**src/rtl/uart_pkg.sv**
```systemverilog
// Shared UART TX definitions: FSM state encoding, parity types and line levels.
package uart_pkg;

    typedef enum logic [2:0] {
        ST_IDLE   = 3'd0,
        ST_START  = 3'd1,
        ST_DATA   = 3'd2,
        ST_PARITY = 3'd3,
        ST_STOP   = 3'd4
    } uart_state_t;

    localparam logic PAR_EVEN = 1'b0;
    localparam logic PAR_ODD  = 1'b1;
    localparam logic IDLE_LVL = 1'b1;

    // data_xor is the XOR reduction of the payload; odd parity inverts it.
    function automatic logic parity_bit(input logic data_xor, input logic par_typ);
        logic p;
        case (par_typ)
            PAR_EVEN: p = data_xor;
            PAR_ODD:  p = ~data_xor;
            default:  p = data_xor;
        endcase
        return p;
    endfunction

endpackage

```
**src/rtl/uart_bit_timer.sv**
```systemverilog
// Free-running bit timer, period CLKS_PER_BIT; clr restarts the count at a byte load.
module uart_bit_timer #(
    parameter int CLKS_PER_BIT = 16,
    parameter int CNT_WIDTH    = $clog2(CLKS_PER_BIT)
) (
    input  logic clk,
    input  logic rst,
    input  logic clr,
    output logic tick
);

    localparam logic [CNT_WIDTH-1:0] CNT_MAX = CNT_WIDTH'(CLKS_PER_BIT - 1);

    logic [CNT_WIDTH-1:0] cnt_reg;

    always_ff @(posedge clk or posedge rst) begin
        if (rst) begin
            cnt_reg <= '0;
        end else if (clr || (cnt_reg == CNT_MAX)) begin
            cnt_reg <= '0;
        end else begin
            cnt_reg <= cnt_reg + CNT_WIDTH'(1);
        end
    end

    // Because clr lands the count at 0 in the load cycle, tick falls in the
    // second-to-last cycle of every bit, giving the FSM one cycle of look-ahead.
    assign tick = (cnt_reg == CNT_MAX);

endmodule

```
**src/rtl/fifo_uart_tx.sv**
```systemverilog
// FIFO read-side UART transmitter: pops a byte when idle/at stop end and sends start, data, parity, stop.
module fifo_uart_tx
    import uart_pkg::*;
#(
    parameter int DATA_WIDTH   = 8,
    parameter int CLKS_PER_BIT = 16,
    parameter int CNT_WIDTH    = $clog2(CLKS_PER_BIT)
) (
    input  logic                  clk,
    input  logic                  rst,
    input  logic                  en,
    input  logic                  par_en,
    input  logic                  par_typ,
    input  logic                  fifo_empty,
    input  logic [DATA_WIDTH-1:0] fifo_rd_data,
    output logic                  fifo_rd_inc,
    output logic                  tx_out,
    output logic                  busy,
    output logic                  frame_done
);

    localparam int IDX_W = (DATA_WIDTH > 1) ? $clog2(DATA_WIDTH) : 1;
    localparam logic [IDX_W-1:0] IDX_LAST = IDX_W'(DATA_WIDTH - 1);

    uart_state_t           state_reg;
    logic [DATA_WIDTH-1:0] shift_reg;
    logic [IDX_W-1:0]      idx_reg;
    logic                  par_reg;
    logic                  par_en_reg;
    logic                  loading_reg;
    logic                  last_reg;
    logic                  tx_reg;
    logic                  busy_reg;
    logic                  done_reg;
    logic                  rd_inc_reg;
    logic                  tick;
    logic                  load_go;

    // Decided one cycle ahead so the pop strobe is registered yet coincides with
    // the load cycle (an idle cycle, or the final stop cycle for back-to-back frames).
    assign load_go = en && !fifo_empty &&
                     (((state_reg == ST_IDLE) && !loading_reg) ||
                      ((state_reg == ST_STOP) && tick));

    uart_bit_timer #(
        .CLKS_PER_BIT (CLKS_PER_BIT),
        .CNT_WIDTH    (CNT_WIDTH)
    ) u_bit_timer (
        .clk  (clk),
        .rst  (rst),
        .clr  (load_go),
        .tick (tick)
    );

    always_ff @(posedge clk or posedge rst) begin
        if (rst) begin
            state_reg   <= ST_IDLE;
            shift_reg   <= '0;
            idx_reg     <= '0;
            par_reg     <= 1'b0;
            par_en_reg  <= 1'b0;
            loading_reg <= 1'b0;
            last_reg    <= 1'b0;
            tx_reg      <= IDLE_LVL;
            busy_reg    <= 1'b0;
            done_reg    <= 1'b0;
            rd_inc_reg  <= 1'b0;
        end else begin
            rd_inc_reg  <= load_go;
            loading_reg <= load_go;
            last_reg    <= tick;
            done_reg    <= (state_reg == ST_STOP) && tick;

            if (load_go) begin
                shift_reg  <= fifo_rd_data;
                par_en_reg <= par_en;
                par_reg    <= parity_bit(^fifo_rd_data, par_typ);
                busy_reg   <= 1'b1;
            end

            case (state_reg)
                ST_IDLE: begin
                    if (loading_reg) begin
                        state_reg <= ST_START;
                        tx_reg    <= 1'b0;
                    end
                end
                ST_START: begin
                    if (last_reg) begin
                        state_reg <= ST_DATA;
                        tx_reg    <= shift_reg[0];
                        shift_reg <= shift_reg >> 1;
                        idx_reg   <= '0;
                    end
                end
                ST_DATA: begin
                    if (last_reg) begin
                        if (idx_reg == IDX_LAST) begin
                            idx_reg <= '0;
                            if (par_en_reg) begin
                                state_reg <= ST_PARITY;
                                tx_reg    <= par_reg;
                            end else begin
                                state_reg <= ST_STOP;
                                tx_reg    <= IDLE_LVL;
                            end
                        end else begin
                            idx_reg   <= idx_reg + IDX_W'(1);
                            tx_reg    <= shift_reg[0];
                            shift_reg <= shift_reg >> 1;
                        end
                    end
                end
                ST_PARITY: begin
                    if (last_reg) begin
                        state_reg <= ST_STOP;
                        tx_reg    <= IDLE_LVL;
                    end
                end
                ST_STOP: begin
                    if (last_reg) begin
                        if (loading_reg) begin
                            state_reg <= ST_START;
                            tx_reg    <= 1'b0;
                        end else begin
                            state_reg <= ST_IDLE;
                            busy_reg  <= 1'b0;
                        end
                    end
                end
                default: begin
                    state_reg <= ST_IDLE;
                    tx_reg    <= IDLE_LVL;
                end
            endcase
        end
    end

    assign fifo_rd_inc = rd_inc_reg;
    assign tx_out      = tx_reg;
    assign busy        = busy_reg;
    assign frame_done  = done_reg;

endmodule
```
**config.mk**
```make
export PLATFORM = ihp-sg13g2
export DESIGN_NAME = fifo_uart_tx
export DESIGN_NICKNAME = d
export VERILOG_FILES = /design/src/rtl/uart_pkg.sv /design/src/rtl/uart_bit_timer.sv /design/src/rtl/fifo_uart_tx.sv
export SDC_FILE = /design/constraint.sdc
export NUM_CORES = 1
export LEC_CHECK = 0
export ABC_AREA = 1
export BUFFER_PORTS_ARGS = -buffer_cell sg13g2_buf_2
export CORE_MARGIN = 20
export CORE_UTILIZATION = 23
export DETAILED_ROUTE_END_ITERATION = 8
export HOLD_SLACK_MARGIN = 0.1
export PLACE_DENSITY = 0.48
export SYNTH_ARGS = -nofsm -noshare
export SYNTH_HDL_FRONTEND = slang
export SYNTH_SLANG_ARGS = --single-unit
```
**constraint.sdc**
```tcl
create_clock -name clk -period 0.9 [get_ports clk]
set_input_delay 0.045 -clock clk [delete_from_list [all_inputs] [get_ports clk]]
set_output_delay 0.045 -clock clk [all_outputs]
set_load 0.02 [all_outputs]
```
; ---- Yosys cells after proc, flatten, opt, wreduce, memory -nomap -nowiden
; Index checks and enable logic that the tools add are counted.
; W data, S select, Z words.
[op_classes]
addsub = 2
n_eq_ne = 12
muxes = 32
bitwise_logic = 2
reduce_logical = 14
[op_table]
columns = op, n
row1 = $mux W8, 4
row2 = $mux W3, 10
row3 = $pmux W8 S2, 1
row4 = $pmux W3 S5, 1
row5 = $mux W1, 12
row6 = $ne A2 B2 Y1 const B, 6
row7 = $reduce_xor A8 Y1, 1
row8 = $eq A3 B2 Y1 const B, 2
row9 = $eq A3 B3 Y1 const B, 2
row10 = $pmux W3 S2, 1
row11 = $reduce_and A6 Y1, 1
row12 = $pmux W1 S5, 1
row13 = $add A4 B1 Y4 const B, 1
row14 = $eq A4 B4 Y1 const B, 1
row15 = $logic_and A1 B1 Y1, 4
row16 = $mux W4, 1
row17 = $reduce_and A4 Y1, 1
row18 = $add A3 B1 Y3 const B, 1
row19 = $eq A3 B1 Y1 const B, 1
row20 = $logic_not A3 Y1, 1
row21 = $reduce_and A3 Y1, 1
row22 = $logic_not A1 Y1, 2
row23 = $logic_or A1 B1 Y1, 2
row24 = $not A1 Y1, 2
row25 = 2 further kinds, 2
[totals]
reg_bits = 25
inputBits = 14
elab_cells = 73

; ---- Longest topological paths before layout
; Gate-level depths: netlist (run 1).
[depth]
ltp_word = 8
ltp_mapped = 10

; ---- Modules after synthesis
; A second synthesis (run 1) with hierarchy kept.
[unflattened]
cells_unflattened = 165
hier_area_um2 = 2442.0
[modules_own_cells]
columns = mod, instances, cells_per_inst, area_per_inst_um2, seq_area_each_um2
row1 = fifo_uart_tx, 1, 144, 2111.8, 1028.8
row2 = uart_bit_timer, 1, 21, 330.2, 196.0

; ---- Worst setup path after synthesis (run 1)
; No wires, ideal clock.
[synth_timing]
path_type = register -> register
start = register u_bit_timer.cnt_reg[0]
end = register shift_reg[0]
setup_time_ps = 117
arrival_time_ps = 844
required_ps = 783
setup_slack_ps = -61
path_stages_with_launch = 10
n_path_buf = 1
synth_period_minus_slack_ps = 961
cell_sequence = dfrbpq_1 > nand2_2 > nor2b_2 > nand2_2 > o21ai_1 > nand2_2 > inv_4 > buf_16 > a21oi_2 > nand2_2
[synth_between]
elab_chain_len = 8
[synth_lines]
columns = item, line_no
row1 = from (decl), uart_bit_timer.sv:14  ; logic [CNT_WIDTH-1:0] cnt_reg;
row2 = from (signal assigned), uart_bit_timer.sv:22  ; cnt_reg <= cnt_reg + CNT_WIDTH'(1);
row3 = $eq A4 B4 Y1 (*), uart_bit_timer.sv:28  ; assign tick = (cnt_reg == CNT_MAX);
row4 = $logic_and A1 B1 Y1 (*), fifo_uart_tx.sv:43  ; ((state_reg == ST_STOP) && tick));
row5 = $logic_or A1 B1 Y1 (*), fifo_uart_tx.sv:42  ; (((state_reg == ST_IDLE) && !loading_reg) ||
row6 = $logic_and A1 B1 Y1 (*), fifo_uart_tx.sv:41  ; assign load_go = en && !fifo_empty &&
row7 = net load_go, fifo_uart_tx.sv:37  ; logic load_go;
row8 = $mux W8 (*), fifo_uart_tx.sv:74  ; if (load_go) begin
row9 = $mux W8, fifo_uart_tx.sv:98  ; if (idx_reg == IDX_LAST) begin
row10 = $mux W8, fifo_uart_tx.sv:97  ; if (last_reg) begin
row11 = $pmux W8 S2 (*), fifo_uart_tx.sv:81  ; case (state_reg)
row12 = to (signal assigned), fifo_uart_tx.sv:75  ; shift_reg <= fifo_rd_data;
row13 = to (signal assigned), fifo_uart_tx.sv:92  ; shift_reg <= shift_reg >> 1;
row14 = to (signal assigned), fifo_uart_tx.sv:110  ; shift_reg <= shift_reg >> 1;
row15 = to (decl), fifo_uart_tx.sv:26  ; logic [DATA_WIDTH-1:0] shift_reg;
; Mark *: on every way through the listed nets, which the timed path passes. The rest lies on a longest branch.
; A chain may end at the register's enable or synchronous reset.

; ---- Worst setup path after layout (run 1)
[layout_timing]
start = register state_reg[1]
end = register u_bit_timer.cnt_reg[2]
[layout_between]
elab_chain_len = 6
[layout_lines]
columns = item, line_no
row1 = from (decl), fifo_uart_tx.sv:25  ; uart_state_t state_reg;
row2 = from (signal assigned), fifo_uart_tx.sv:57  ; state_reg <= ST_IDLE;
row3 = from (signal assigned), fifo_uart_tx.sv:84  ; state_reg <= ST_START;
row4 = from (signal assigned), fifo_uart_tx.sv:90  ; state_reg <= ST_DATA;
row5 = $eq A3 B3 Y1 / $logic_not A3 Y1 (equally long branches), "fifo_uart_tx.sv:43, fifo_uart_tx.sv:42"
row6 = "$logic_and A1 B1 Y1, on equally long branches", "fifo_uart_tx.sv:43, fifo_uart_tx.sv:42"
row7 = $logic_or A1 B1 Y1 (*), fifo_uart_tx.sv:42
row8 = $logic_and A1 B1 Y1 (*), fifo_uart_tx.sv:41
row9 = $logic_or A1 B1 Y1 (*), uart_bit_timer.sv:19  ; end else if (clr || (cnt_reg == CNT_MAX)) begin
row10 = $mux W4 (*), uart_bit_timer.sv:19
; Mark *: on every way between the ends. The rest lies on a longest branch, timed or not.

==> results of run 1 <==
==> power breakdown <==
part | switching [mW] | internal, mW
combinational | 0.916 | 0.935
sequential | 0.181 | 2.18
clock | 0.264 | 0.216
==> logic make-up after synthesis <==
family,count (synthesis),share of synthesized area (%)
AOI/OAI and AO/OA,19,8.47
DFF,25,50.2
buffers and inverters,20,6.69
muxes,1,0.818
xor gates and xnor gates,8,4.76
and+or+nand+nor,82,29.1
==> metal layers <==
| metal | vias up | GRT usage, % |
|---|---|---|
| Metal3 | 6 | 5.62 |
| Metal1 | 705 | - |
| Metal5 | - | 0 |
| Metal2 | 523 | 7.80 |
| Metal4 | 0 | 0 |
==> worst register-to-register path, delay by kind of cell (launching register included) <==
kind                   cells  stage delay, ps
buffers and inverters      4             330
AOI/OAI and AO/OA          1              60
and+or+nand+nor            4             320
DFF                        1             210
==> through the flow <==
stage               hold WS (ps)  std cells
floorplan                    168        155
global placement             251        208
detailed placement           255        208
CTS                          137        243
global route                 142        250
finish                       144        250
==> cell usage in the layout (no fill, tap or decap), drive strengths merged <==
master / synthesis / routed
a21oi: 10 / 10
nor2b: 8 / 8
inv: 18 / 21
nand3: 9 / 9
dlygate4sd3: 0 / 8
and3: 1 / 1
nor2: 19 / 19
nand2: 36 / 36
o21ai: 5 / 5
nand2b: 4 / 4
a22oi: 4 / 4
mux2: 1 / 1
nor3: 5 / 5
buf: 2 / 86
xnor2: 5 / 5
dfrbpq: 25 / 25
xor2: 3 / 3
==> cell type report <==
class | count | share of cell area, %
clock buffer | 5 | 2.16
clock inverter | 3 | 0.486
inverter | 18 | 3.40
multi-input combinational | 110 | 33.1
sequential | 25 | 36.7
timing repair buffer | 89 | 24.1
==> worst paths after layout <==
kind | depth (start not counted) | slack [ps] | end | startpoint
min | 5 | 140 | shift_reg[1] | fifo_rd_data[1]
max in group asynchronous | 3 | 470 | par_en_reg | rst
max reg2reg | 9 | -140 | u_bit_timer.cnt_reg[2] | state_reg[1]
max | 9 | -140 | u_bit_timer.cnt_reg[2] | state_reg[1]
min in group asynchronous | 2 | 220 | shift_reg[5] | rst
min reg2reg | 2 | 300 | par_reg | par_reg
==> timing repair <==
item | CTS | global route
hold buffers | 8 | 0
setup buffers | 19 | 9
setup endpoints to repair | 23 | 23
pin swaps | 10 | 12
hold endpoints to repair | 8 | 0
gates cloned | 0 | 0
gates resized for setup | 14 | 11
==> impl_metrics.ini, run 1 <==
[outcome]
outcome = finished with violations
violations = negative setup slack

[worst_setup_path]
slowest_delay_ps = 210
slowest_stage = dfrbpq_2
arrival_ps = 1130
critical-path-top-delay-family = buffers and inverters
path_cells = nor2_2, nand3_1, o21ai_1, buf_2, nand2_2, inv_4, buf_2, buf_8, nor3_2
crit_top_cell = buf_2
cp.required_ps = 980
path_max_fanout = 8
crit_path_end_kind = register
crit_type = reg -> reg
cp_num_buf_inv = 4
start_kind = register

[synthesis]
synthCells = 155
avgSynthCellArea_sq_um = 15.7
ys_ff_latch = 25
yosys_warnings = 1
synth_top_area_share_pct = 50.2
synth.area.top_cells = dfrbpq_1, nand2_1, nand2_2, nor2_1, nand3_1
syn_nets = 169
yosys.area.top_type = dfrbpq_1
ys.flop_type = dfrbpq_1
ys_seq_area_share_pct = 50.2
netlist_area_sq_um = 2440
ys_types = 23
ys_top_cells_by_count = dfrbpq_1, nand2_1, nor2_1, inv_1, nand2_2
yosysMostFrequentCell = dfrbpq_1

[grt]
grt_pass1_vias = 1290
overflow = 0
antenna_found_initial = 0
grt_pass1_wl_microns = 7350
grt_max_degree = 9
grt.total_usage_pct = 3.29

[clocking]
clock_path_buffers = 2
cts_tree = built
root_buffer = buf_4
clk_pin_slew_ps = 50
cts_sinks = 25
numCtsBuffers = 5
htree_num_levels = 2
insertion_delay_ps = 200

[die]
die-width_microns = 143
dieArea_sq_um = 20500
start_util_pct = 24.2
ioPinCount = 18
tapCellCount = 0
die_h_microns = 143
rows = 26
core_area_sq_um = 10100

[cells_and_area]
seq_area_sq_um = 1230
final.fill_count = 679
syn2layout_area_growth_pct = 37.6
multi_input_area_sq_um = 1110
drive_gt1_share_pct = 33.2
final_util_pct = 33.3
diodes = 0
largest_reg_flops = 8
nNetsFinal = 263
fin_area_sq_um = 3360

[drt]
metal4WireLength_microns = 48
routed.top_layer = Metal4
drtAntennaViolNets = 0
drt-metal2-wl_microns = 2610
routed-wl-metal3_microns = 2080
drcViolationCount = 0
drtIter0Drc = 42
vias = 1234
viasPerCell = 4.94
wl_per_cell_microns = 18.9
wl_microns = 4740
firstDrtPassIters = 3

[timing]
period_share_pct = 116
setup_slack_ps = -145
setup_viol = 23
drv_fanout = 0
slew_viol_final = 0
finalClockSkew_ps = 7.28
tightest_slew_ps = 204
min_period_ps = 1040
final-hold-violation-count = 0
finalSetupTns_ps = -2630
max_freq_ghz = 0.957
grt_setup_unrepaired = true
relSlewSlack_pct = 91.9

[power]
power.leakage_nw = 438
p_total_mw = 4.70
powerDensity_nw_per_um2 = 1400
ir_worst_vdd_mv = 16.9

[placement]
placed_cell_area_sq_um = 2850
dp_hpwl_microns = 3470
routabilityCongestion = 0.486
dp_slack_ps = -184
io_buffers = 17

[flow_run]
cap_violations = 0

[hold_path]
min_path_type = in -> reg
No activity file was read; power rests on OpenSTA's default activity.
==> run 2, diff against run 1 <==
--- a/config.mk
+++ b/config.mk
@@ -7,11 +7,13 @@
 export LEC_CHECK = 0
 export ABC_AREA = 1
 export BUFFER_PORTS_ARGS = -buffer_cell sg13g2_buf_2
+export CELL_PAD_IN_SITES_DETAIL_PLACEMENT = 1
+export CELL_PAD_IN_SITES_GLOBAL_PLACEMENT = 1
 export CORE_MARGIN = 20
 export CORE_UTILIZATION = 23
 export DETAILED_ROUTE_END_ITERATION = 8
 export HOLD_SLACK_MARGIN = 0.1
-export PLACE_DENSITY = 0.48
+export PLACE_DENSITY = 0.55
 export SYNTH_ARGS = -nofsm -noshare
 export SYNTH_HDL_FRONTEND = slang
 export SYNTH_SLANG_ARGS = --single-unit
==> run 2 against run 1 <==
The flow still finishes with violations (negative setup slack). Routed wire length grew 7.7%. Total power is essentially flat. Worst hold slack gained 11 ps. Sequential power is essentially flat. Count of clock-buffer cells in the layout is the same. Cell area shrank 0.27%. Cell count shrank 1.6%. Global-route usage grew 0.32 points. Flip-flop and latch count is the same. Critical path depth is the same. Critical path type unchanged. Largest cell class unchanged.
==> impl_metrics.ini, run 2 (synthesized netlist as in run 1, its figures left out) <==
[drt]
drt-metal2-wl_microns = 2890
routed-wl-metal3_microns = 2190
drtIter0Drc = 50
wl_per_cell_microns = 20.7
metal4WireLength_microns = 21
drcViolationCount = 0
viasPerCell = 5.03
vias = 1238
wl_microns = 5100
drtAntennaViolNets = 0
firstDrtPassIters = 3

[placement]
io_buffers = 17
routabilityCongestion = 0.502
dp_hpwl_microns = 3870
dp_slack_ps = -145

[worst_setup_path]
cp.required_ps = 990
crit_type = reg -> reg
start_kind = register
r2r_start = state_reg[0]
crit_path_end_kind = register
path_max_fanout = 7
rr_endpoint = shift_reg[3]
arrival_ps = 1140
rrSetupSlack_ps = -150
reg2reg_depth = 9

[clocking]
clk_pin_slew_ps = 50
numCtsBuffers = 5
insertion_delay_ps = 200
cts_tree = built
root_buffer = buf_4
htree_num_levels = 2
clock_path_buffers = 2
cts_sinks = 25

[timing]
tightest_slew_ps = 194
grt_setup_unrepaired = true
min_period_ps = 1050
slew_viol_final = 0
finalClockSkew_ps = 3.13
drv_fanout = 0
final-hold-violation-count = 0
setup_viol = 23
relSlewSlack_pct = 92.2
period_share_pct = 117
max_freq_ghz = 0.951
setup_slack_ps = -151

[power]
ir_worst_vdd_mv = 9.03
power.leakage_nw = 420
p_total_mw = 4.70
powerDensity_nw_per_um2 = 1400

[cells_and_area]
multi_input_area_sq_um = 1140
largest_reg_flops = 8
seq_area_sq_um = 1230
final.fill_count = 736
final_common_cell = buf_1
syn2layout_area_growth_pct = 37.2
final_cell_mix = buf_1, dfrbpq_1, buf_2
diodes = 0
nNetsFinal = 259
drive_gt1_share_pct = 33.7

[outcome]
outcome = finished with violations
violations = negative setup slack

[grt]
grt_pass1_wl_microns = 8040
overflow = 0
grt_pass1_vias = 1370
grt_max_degree = 9
antenna_found_initial = 0
grt.total_usage_pct = 3.62

[hold_path]
hold_start = fifo_rd_data[1]
min_path_type = in -> reg
hold-path-cell-count = 5
holdPathEnd = shift_reg[1]

[die]
die-width_microns = 143
ioPinCount = 18
dieArea_sq_um = 20500
core_area_sq_um = 10100
rows = 26
die_h_microns = 143
start_util_pct = 24.2
tapCellCount = 0

[flow_run]
cap_violations = 0
==> run 2: cell count changes in the layout (fill, tap and decap cells not counted), sizes merged <==
cell | before | now
buf | 86 | 82
==> run 2: layer usage <==
layer | vias up | part of all wire [%] | global-route usage [%]
Metal5 | - | 0 | 0
Metal4 | 0 | 0.41 | 0
Metal3 | 4 | 43 | 5.81
Metal2 | 539 | 57 | 9.03
Metal1 | 695 | - | -
==> run 2: through the flow <==
step	instances	setup TNS [ps]	instance area (sq um)	utilization (%)	hold slack, ps
CTS	243	-2370	3310	32.7	153
floorplan	155	-313	2440	-	168
global placement	217	-1880	2940	29.1	258
global route	246	-4430	3350	33.2	177
finish	246	-2580	3350	33.2	155
detailed placement	217	-2450	2940	29.1	256
==> run 2: worst max-delay path: stages (launching register included) <==
cell and delay, ps:
dfrbpq_1 190, buf_2 80, nor2_2 90, nand2_2 70, o21ai_1 140, nand2_2 100
inv_4 70, nor2_2 100, nand2_2 50, nand2_1 50
==> run 2: final cells by class <==
type / instances / area share (%)
flip-flops and latches: 25 / 36.7
multi-input cells: 110 / 34.1
repair buffers: 85 / 23.2
inverters: 18 / 3.36
clock inverters: 3 / 0.488
clock buffers: 5 / 2.17
==> run 2: worst max path at each step <==
stage          slack [ps]              startpoint      endpoint  cells after the start
4_1_cts              -150            state_reg[1]       par_reg                      8
6_report             -150            state_reg[0]  shift_reg[3]                      9
5_1_grt              -230            state_reg[1]  shift_reg[3]                      9
3_3_place_gp         -120            state_reg[0]  shift_reg[0]                      9
2_1_floorplan         -50  u_bit_timer.cnt_reg[0]  shift_reg[0]                      9
3_5_place_dp         -150            state_reg[1]  shift_reg[6]                      9
==> run 2: repair_timing <==
| item | CTS | global route |
|---|---|---|
| hold buffers | 8 | 0 |
| endpoints found under the hold margin | 8 | 0 |
| pin swaps | 4 | 13 |
| setup endpoints to repair | 23 | 23 |
| setup buffers | 10 | 4 |
| gates resized for setup | 18 | 7 |
==> run 2: power by group <==
group / total (mW) / switching [mW] / internal, mW
Sequential: 2.36 / 0.185 / 2.18
Clock: 0.487 / 0.271 / 0.216
Combinational: 1.85 / 0.930 / 0.919
